[src/rtl/serial_adder_pkg.sv]
// Shared types and helpers for the bit-serial adder/subtractor.
package serial_adder_pkg;

  // State encodings, kept as named constants so the enum and any debug
  // tooling agree on the bit patterns.
  localparam logic [1:0] ST_IDLE = 2'd0;
  localparam logic [1:0] ST_RUN  = 2'd1;
  localparam logic [1:0] ST_DONE = 2'd2;

  typedef enum logic [1:0] {
    IDLE = ST_IDLE,
    RUN  = ST_RUN,
    DONE = ST_DONE
  } state_e;

  // Width of a counter that must reach w-1; never narrower than one bit.
  function automatic int cnt_width(input int w);
    return (w < 2) ? 1 : $clog2(w);
  endfunction

endpackage

[src/rtl/serial_adder_if.sv]
// Operand/result handshake bundle for serial_adder.
interface serial_adder_if #(
  parameter int WIDTH = 8
);
  logic             start;
  logic [WIDTH-1:0] a;
  logic [WIDTH-1:0] b;
  logic             cin;
  logic             sub;
  logic             ready;
  logic             done;
  logic [WIDTH-1:0] sum;
  logic             cout;
  logic             ovf;

  // Requester side: issues operands, observes the result.
  modport master (
    output start, a, b, cin, sub,
    input  ready, done, sum, cout, ovf
  );

  // Adder side: consumes operands, produces the result.
  modport slave (
    input  start, a, b, cin, sub,
    output ready, done, sum, cout, ovf
  );
endinterface

[src/rtl/serial_adder_full_adder_cell.sv]
// One-bit full adder built from gate primitives: two half-adder stages
// (XOR/AND each) with an OR merging the two partial carries.
module full_adder_cell (
  input  logic a,
  input  logic b,
  input  logic ci,
  output logic s,
  output logic co
);
  wire p;
  wire g1;
  wire g2;

  xor u_x1 (p, a, b);
  and u_a1 (g1, a, b);
  xor u_x2 (s, p, ci);
  and u_a2 (g2, p, ci);
  or  u_o1 (co, g1, g2);
endmodule

[src/rtl/serial_adder.sv]
// Bit-serial adder/subtractor: one full-adder cell and a carry flop process
// the operands LSB first, one bit per clock, over WIDTH cycles.
module serial_adder
  import serial_adder_pkg::*;
#(
  parameter int WIDTH = 8
) (
  input  logic           clk,
  input  logic           rst_n,
  serial_adder_if.slave  bus
);

  localparam int             CW   = cnt_width(WIDTH);
  localparam logic [CW-1:0]  LAST = CW'(WIDTH - 1);

  state_e           state_q, state_d;
  logic [WIDTH-1:0] a_q, a_d;
  logic [WIDTH-1:0] b_q, b_d;
  logic [WIDTH-1:0] res_q, res_d;
  logic [CW-1:0]    cnt_q, cnt_d;
  logic             carry_q, carry_d;
  logic [WIDTH-1:0] sum_q, sum_d;
  logic             cout_q, cout_d;
  logic             ovf_q, ovf_d;

  logic             fa_s;
  logic             fa_co;

  full_adder_cell u_fa (
    .a  (a_q[0]),
    .b  (b_q[0]),
    .ci (carry_q),
    .s  (fa_s),
    .co (fa_co)
  );

  // State register.
  always_ff @(posedge clk or negedge rst_n) begin
    // NOTE: flops use non-blocking assignments so every register samples
    // pre-edge values, independent of statement order.
    if (!rst_n) state_q <= IDLE;
    else        state_q <= state_d;
  end

  // Next-state logic: accept in IDLE, finish after the last bit, one DONE cycle.
  always_comb begin
    // NOTE: default first so no path leaves state_d unassigned (no latch).
    state_d = state_q;
    unique case (state_q)
      IDLE:    if (bus.start)     state_d = RUN;
      RUN:     if (cnt_q == LAST) state_d = DONE;
      DONE:                       state_d = IDLE;
      default:                    state_d = IDLE;
    endcase
  end

  // Output decode from state.
  always_comb begin
    bus.ready = (state_q == IDLE);
    bus.done  = (state_q == DONE);
  end

  // Datapath next values: operand load on accept, shift/accumulate in RUN,
  // result registers updated only on the final bit.
  always_comb begin
    a_d     = a_q;
    b_d     = b_q;
    res_d   = res_q;
    cnt_d   = cnt_q;
    carry_d = carry_q;
    sum_d   = sum_q;
    cout_d  = cout_q;
    ovf_d   = ovf_q;
    if (state_q == IDLE && bus.start) begin
      a_d     = bus.a;
      b_d     = bus.sub ? ~bus.b : bus.b;
      carry_d = bus.sub ? 1'b1 : bus.cin;
      cnt_d   = '0;
    end else if (state_q == RUN) begin
      a_d     = a_q >> 1;
      b_d     = b_q >> 1;
      res_d   = {fa_s, res_q[WIDTH-1:1]};
      carry_d = fa_co;
      if (cnt_q == LAST) begin
        sum_d  = {fa_s, res_q[WIDTH-1:1]};
        cout_d = fa_co;
        // carry_q is the carry into the MSB during the last bit.
        ovf_d  = carry_q ^ fa_co;
      end else begin
        cnt_d  = cnt_q + CW'(1);
      end
    end
  end

  // Datapath and result registers.
  always_ff @(posedge clk or negedge rst_n) begin
    // NOTE: every register here, shifters included, is reset so an aborted
    // operation leaves no stale state behind.
    if (!rst_n) begin
      a_q     <= '0;
      b_q     <= '0;
      res_q   <= '0;
      cnt_q   <= '0;
      carry_q <= 1'b0;
      sum_q   <= '0;
      cout_q  <= 1'b0;
      ovf_q   <= 1'b0;
    end else begin
      a_q     <= a_d;
      b_q     <= b_d;
      res_q   <= res_d;
      cnt_q   <= cnt_d;
      carry_q <= carry_d;
      sum_q   <= sum_d;
      cout_q  <= cout_d;
      ovf_q   <= ovf_d;
    end
  end

  assign bus.sum  = sum_q;
  assign bus.cout = cout_q;
  assign bus.ovf  = ovf_q;

endmodule

[src/flat_wrapper.sv]
// flat-port wrapper written by rule: the top's interface ports become plain ports
module serial_adder_flat import serial_adder_pkg::*;
#(
  parameter int WIDTH = 8
)
  (clk, rst_n, bus_start, bus_a, bus_b, bus_cin, bus_sub, bus_ready, bus_done, bus_sum, bus_cout, bus_ovf);
  serial_adder_if #(.WIDTH(WIDTH)) bus_i ();
  input  logic clk;
  input  logic rst_n;
  input wire logic [$bits(bus_i.start)-1:0] bus_start;
  input wire logic [$bits(bus_i.a)-1:0] bus_a;
  input wire logic [$bits(bus_i.b)-1:0] bus_b;
  input wire logic [$bits(bus_i.cin)-1:0] bus_cin;
  input wire logic [$bits(bus_i.sub)-1:0] bus_sub;
  output wire logic [$bits(bus_i.ready)-1:0] bus_ready;
  output wire logic [$bits(bus_i.done)-1:0] bus_done;
  output wire logic [$bits(bus_i.sum)-1:0] bus_sum;
  output wire logic [$bits(bus_i.cout)-1:0] bus_cout;
  output wire logic [$bits(bus_i.ovf)-1:0] bus_ovf;
  assign bus_i.start = bus_start;
  assign bus_i.a = bus_a;
  assign bus_i.b = bus_b;
  assign bus_i.cin = bus_cin;
  assign bus_i.sub = bus_sub;
  assign bus_ready = bus_i.ready;
  assign bus_done = bus_i.done;
  assign bus_sum = bus_i.sum;
  assign bus_cout = bus_i.cout;
  assign bus_ovf = bus_i.ovf;
  serial_adder #(.WIDTH(WIDTH)) u_core (.clk(clk), .rst_n(rst_n), .bus(bus_i));
endmodule
[config.mk]
export PLATFORM = asap7
export DESIGN_NAME = serial_adder_flat
export DESIGN_NICKNAME = d
export VERILOG_FILES = /design/src/rtl/serial_adder_pkg.sv /design/src/rtl/serial_adder_if.sv /design/src/rtl/serial_adder_full_adder_cell.sv /design/src/rtl/serial_adder.sv /design/src/flat_wrapper.sv
export SDC_FILE = /design/constraint.sdc
export NUM_CORES = 1
export LEC_CHECK = 0
export ABC_AREA = 1
export BUFFER_PORTS_ARGS = -buffer_cell BUFx3_ASAP7_75t_R
export CAP_MARGIN = 15
export CORE_AREA = 1 1 9 9.2
export CORNER = BC
export DETAILED_ROUTE_END_ITERATION = 12
export DIE_AREA = 0 0 10 10.2
export GPL_TIMING_DRIVEN = 0
export PLACE_DENSITY = 0.81
export RECOVER_POWER = 25
export SYNTH_ARGS = -nofsm -noshare
export SYNTH_HDL_FRONTEND = slang
export SYNTH_SLANG_ARGS = --single-unit
[constraint.sdc]
# times in ps, capacitances in fF
create_clock -name clk -period 249 [get_ports clk]
set_input_delay 49.8 -clock clk [delete_from_list [all_inputs] [get_ports clk]]
set_output_delay 49.8 -clock clk [all_outputs]
set_load 3 [all_outputs]
# Word level (Yosys, flattened, before mapping)
# Cells that the tools add are included.
[classes] add_sub_neg=1 eq_ne=6 n_mux=14 bitwise=8 reduce_logical=7
[ops] cell="$mux W8" n=5
[ops] cell="$mux W3" n=3
[ops] cell="$not A8 Y8" n=1
[ops] cell="$reduce_and A2 Y1" n=3
[ops] cell="$mux W2" n=2
[ops] cell="$ne A2 B2 Y1 const B" n=2
[ops] cell="$pmux W2 S2" n=1
[ops] cell="$add A3 B1 Y3 const B" n=1
[ops] cell="$eq A3 B3 Y1 const B" n=1
[ops] cell="$mux W1" n=3
[ops] cell="$reduce_and A3 Y1" n=1
[ops] cell="$xor A1 B1 Y1" n=3
[ops] cell="$and A1 B1 Y1" n=2
[ops] cell="$eq A2 B1 Y1 const B" n=1
[ops] cell="$eq A2 B2 Y1 const B" n=1
[ops] cell="$logic_not A2 Y1" n=1
[ops] cell="$ne A2 B1 Y1 const B" n=1
[ops] cell="$reduce_bool A2 Y1" n=1
[ops] cell="$logic_and A1 B1 Y1" n=1
[ops] cell="$not A1 Y1" n=1
[ops] cell="$or A1 B1 Y1" n=1
[totals] ff_bits=40 inputBits=21 output_inout_bits=12 elab_cells=45

# Depth between registers and ports, before layout
[logic_depth] depth_word=5 depth_mapped=9 mapped_depth_nobuf=6

# By module
# From an unflattened synthesis, not the netlist that was laid out.
[hier_totals] cells_unflattened=205 area_unflattened_um2=31.187
[by_module_without_submodules] module="serial_adder" n_inst=1 cells_each=202 area_per_inst_um2=30.837 seq_area_each_um2=14.784
[by_module_without_submodules] module="full_adder_cell" n_inst=1 cells_each=3 area_per_inst_um2=0.350 seq_area_each_um2=0.000

# Worst setup path after synthesis
# OpenSTA, ideal clock, no wires.
[synth_timing] kind="reg2reg" start="reg u_core.state_q[0]" end="reg u_core.a_q[0]" t_arrival_ps=145.8 t_required_ps=234.0 slack_ps=88.2 path_stages_with_launch=6 synth_period_minus_slack_ps=160.8 cell_sequence="DFFASRHQNx1 > INVx2 > OAI21x1 > BUFx3 > NAND2x1 > NAND2x1"
[synth_between] elab_chain_cells=3 elab_cells_between_ends=5 classes_between="eq/ne (1); mux (1); reduce/logical (3)"
[synth_rtl] item="start, declared" line_no="serial_adder.sv:16" source="state_e state_q, state_d;"
[synth_rtl] item="start signal, assigned" line_no="serial_adder.sv:42" source="else state_q <= state_d;"
[synth_rtl] item="$logic_not A2 Y1" line_no="serial_adder.sv:74" source="if (state_q == IDLE && bus.start) begin"
[synth_rtl] item="$logic_and A1 B1 Y1" line_no="serial_adder.sv:74"
[synth_rtl] item="$mux W8 or $reduce_bool A2 Y1 (tied branches)"
[synth_rtl] item="end signal, assigned" line_no="serial_adder.sv:100" source="a_q <= '0;"
[synth_rtl] item="end signal, assigned" line_no="serial_adder.sv:109" source="a_q <= a_d;"
[synth_rtl] item="end, declared" line_no="serial_adder.sv:17" source="logic [WIDTH-1:0] a_q, a_d;"
# Several ways; a longest one is shown, not always the timed one.
# A chain may end at the register's enable or synchronous reset.

# Worst setup path in the final report
[layout_timing] start="reg u_core.state_q[0]" end="out bus_done"
[layout_between] elab_chain_cells=1
[layout_rtl] item="$eq A2 B2 Y1" line_no="serial_adder.sv:60" source="bus.done = (state_q == DONE);"
[layout_rtl] item="end, declared" line_no="flat_wrapper.sv:16" source="output wire logic [$bits(bus_i.done)-1:0] bus_done;"
# No other way between the ends.

==> run metrics <==
Setup Viol. Count Final 0; core area around 64 sq um; synth unique cells 27; first-pass GRT wire length just under 800 microns; Synth Area per Inst 0.155 sq um; Area contributors post-synth DFFASRHQNx1 49%, OAI21x1 9.6%, NAND2x1 9.2%, INVx1 5.0%, AOI22x1 4.8%; Hold Fails Final Rpt 0; worst path required time 199 ps; Die Width around 10 microns; synthesized area between 30 and 40 sq um; Yosys top cell by area DFFASRHQNx1; slew at the pin with the worst max-slew slack between 100 and 150 ps; post-CTS resize count 0; DRT iter0 DRCs 55; Leak ~17 nW; cell with the most instances after synthesis DFFASRHQNx1; drt wl/cell approximately 1.4 microns; Net count, final between 200 and 300; max incr delay on CP 61 ps; Detail Placement HPWL 353 microns; setup ws final between 50 and 60 ps; Root Driver BUFx2; FFs w/ async S/R, synth 100%; H-tree Lvls 2; DRC viols 0; post-cts hold buffer count 0; area grow syn2layout 22.5%; Max Cap Viol 0; Die H 10.2 microns; aggregate routed wire length 464 microns; Worst EP arrival between 100 and 150 ps; I/O Buffers 31; ANT nets after route 0; cell breakdown of the critical path INVx2 -> NOR2x1 -> BUFx3; Via Count roughly 1800; Vias/cell 5.51; GRT Resource Usage Total 6.12%; critical path fanouts, max 6; Worst IR Drop VDD approximately 5700 uV; drt first pass iters 2; site row count 30; list of most frequent post-synthesis cells 39 x DFFASRHQNx1, 35 x INVx1, 32 x NAND2x1; HP Class input pin to flip-flop; Rel. slew slack roughly three fifths; CTS Buf Count 5; Max stage delay cell, worst path DFFASRHQNx1; Final Cycle Share between 70% and 80%; sequential fraction of the synthesis area ~49%; antenna cell count 0; Initial Util 47.4%; DIE AREA 102 sq um; fmax around 5000 MHz; Clk pin slew, worst setup/hold paths 25 ps; Top FF cell, synth DFFASRHQNx1; Crit. End Element output pin; final instance area ~37 sq um; clk sink count 39; PwrDens 33700 mW/mm^2; DP Worst Slack 73.8 ps; largest net degree at the start of global routing 40; count of state elements after synthesis 39; Worst Setup Path Type flip-flop to output pin; setup TNS 0 ps; Yosys Warn Count 1; Area after DPL 36.6 sq um; clock buffer depth 2; Post-Syn Instances roughly 200; layout cell share with drive strength beyond 1 around a quarter; global route total overflow 0; Tmin final between 150 and 200 ps; Design Power 1.26 mW; max-slew violation count 0; gpl congestion about 0.52; Clk Latency, worst-skew pair ~38 ps; post-synth top area share just under 50%; TritonCTS clock tree built; Final Skew 2.92 ps; vias in the first global route between 1500 and 2000; Setup crit start kind flip-flop; RSZ-0062 raised after global routing false; io pins 33; status complete, no violations; postcts setup bufs 0
==> area by class of cell <==
cell class | count | area [sq um]
fillers | 331 | 27.0
flip-flops and latches | 39 | 14.8
multi-input cells | 109 | 12.7
repair buffers | 31 | 2.70
inverters | 38 | 1.78
well taps | 60 | 1.75
tie cells | 39 | 1.71
plain buffers | 9 | 1.20
clock buffers | 8 | 0.744
==> metal layers <==
layer | routed length (microns) | vias up | part of all wire [%] | global-route usage [%]
M1 | - | 714 | - | -
M2 | 160 | 1027 | 34 | 11.9
M3 | 244 | 72 | 53 | 12.9
M4 | 34 | 21 | 7.3 | 2.08
M5 | 25 | 0 | 5.4 | 3.00
M6 | 0 | 0 | 0 | 0
M7 | 0 | - | 0 | 0
==> final timing paths <==
kind                              startpoint  cells past startpoint                 to  slack, ps
min reg2reg                u_core.bus.sum[6]                      1  u_core.bus.sum[6]         38
max reg2reg                u_core.state_q[0]                      5      u_core.b_q[4]         71
min in group asynchronous              rst_n                      1      u_core.b_q[7]         29
max                        u_core.state_q[0]                      3           bus_done         52
min                                 bus_a[0]                      3      u_core.a_q[0]         18
max in group asynchronous              rst_n                      1  u_core.bus.sum[6]        192
==> flip-flops by register name, summed over array words and instances (netlist names) <==
register         count
u_core.b_q           8
u_core.carry_q       1
u_core.cnt_q         3
u_core.bus.ovf       1
u_core.res_q         7
u_core.state_q       2
u_core.bus.sum       8
u_core.a_q           8
u_core.bus.cout      1
==> cells in the final DEF (no fill, tap or decap), drive strengths merged <==
master,instances
INV,38
AOI22,10
NOR3,1
NAND2,33
XOR2,2
NAND3,6
AO21,8
OA21,1
OAI21,25
NOR2,10
XNOR2,8
AND2,1
DFFASRHQN,39
OR2,1
FA,1
BUF,48
AO22,2
TIEHI,39
==> per-stage QoR <==
stage	cells	utilization, %	hold slack (ps)
2_1_floorplan	234	-	32.9
3_3_place_gp	325	56.9	37.5
3_5_place_dp	325	56.9	38.3
4_1_cts	333	58.1	17.0
5_1_grt	333	58.0	16.2
6_report	333	58.0	17.9
==> power by group <==
group	leakage, nW	switching [mW]	internal (mW)
Clock	0.533	0.0755	0.0644
Sequential	4.34	0.0716	0.369
Combinational	12.5	0.395	0.281
==> cells by family (layout without fill, tap and decap cells) <==
logic type / after synthesis / count (layout) / synth area share (%)
adders and majority gates: 1 / 1 / 0.670
DFF: 39 / 39 / 48.5
and+or+nand+nor: 52 / 52 / 17.8
other: 1 / 39 / 0.144
AOI/OAI and AO/OA: 46 / 46 / 17.8
xor gates and xnor gates: 10 / 10 / 5.26
buffers and inverters: 47 / 86 / 9.76
==> critical path, delay by kind of cell, from the launching register on <==
kind	cells	cell delay (ps)
buffers and inverters	2	37
DFF	1	61
and+or+nand+nor	1	11
(Power assumes the default switching activity.)
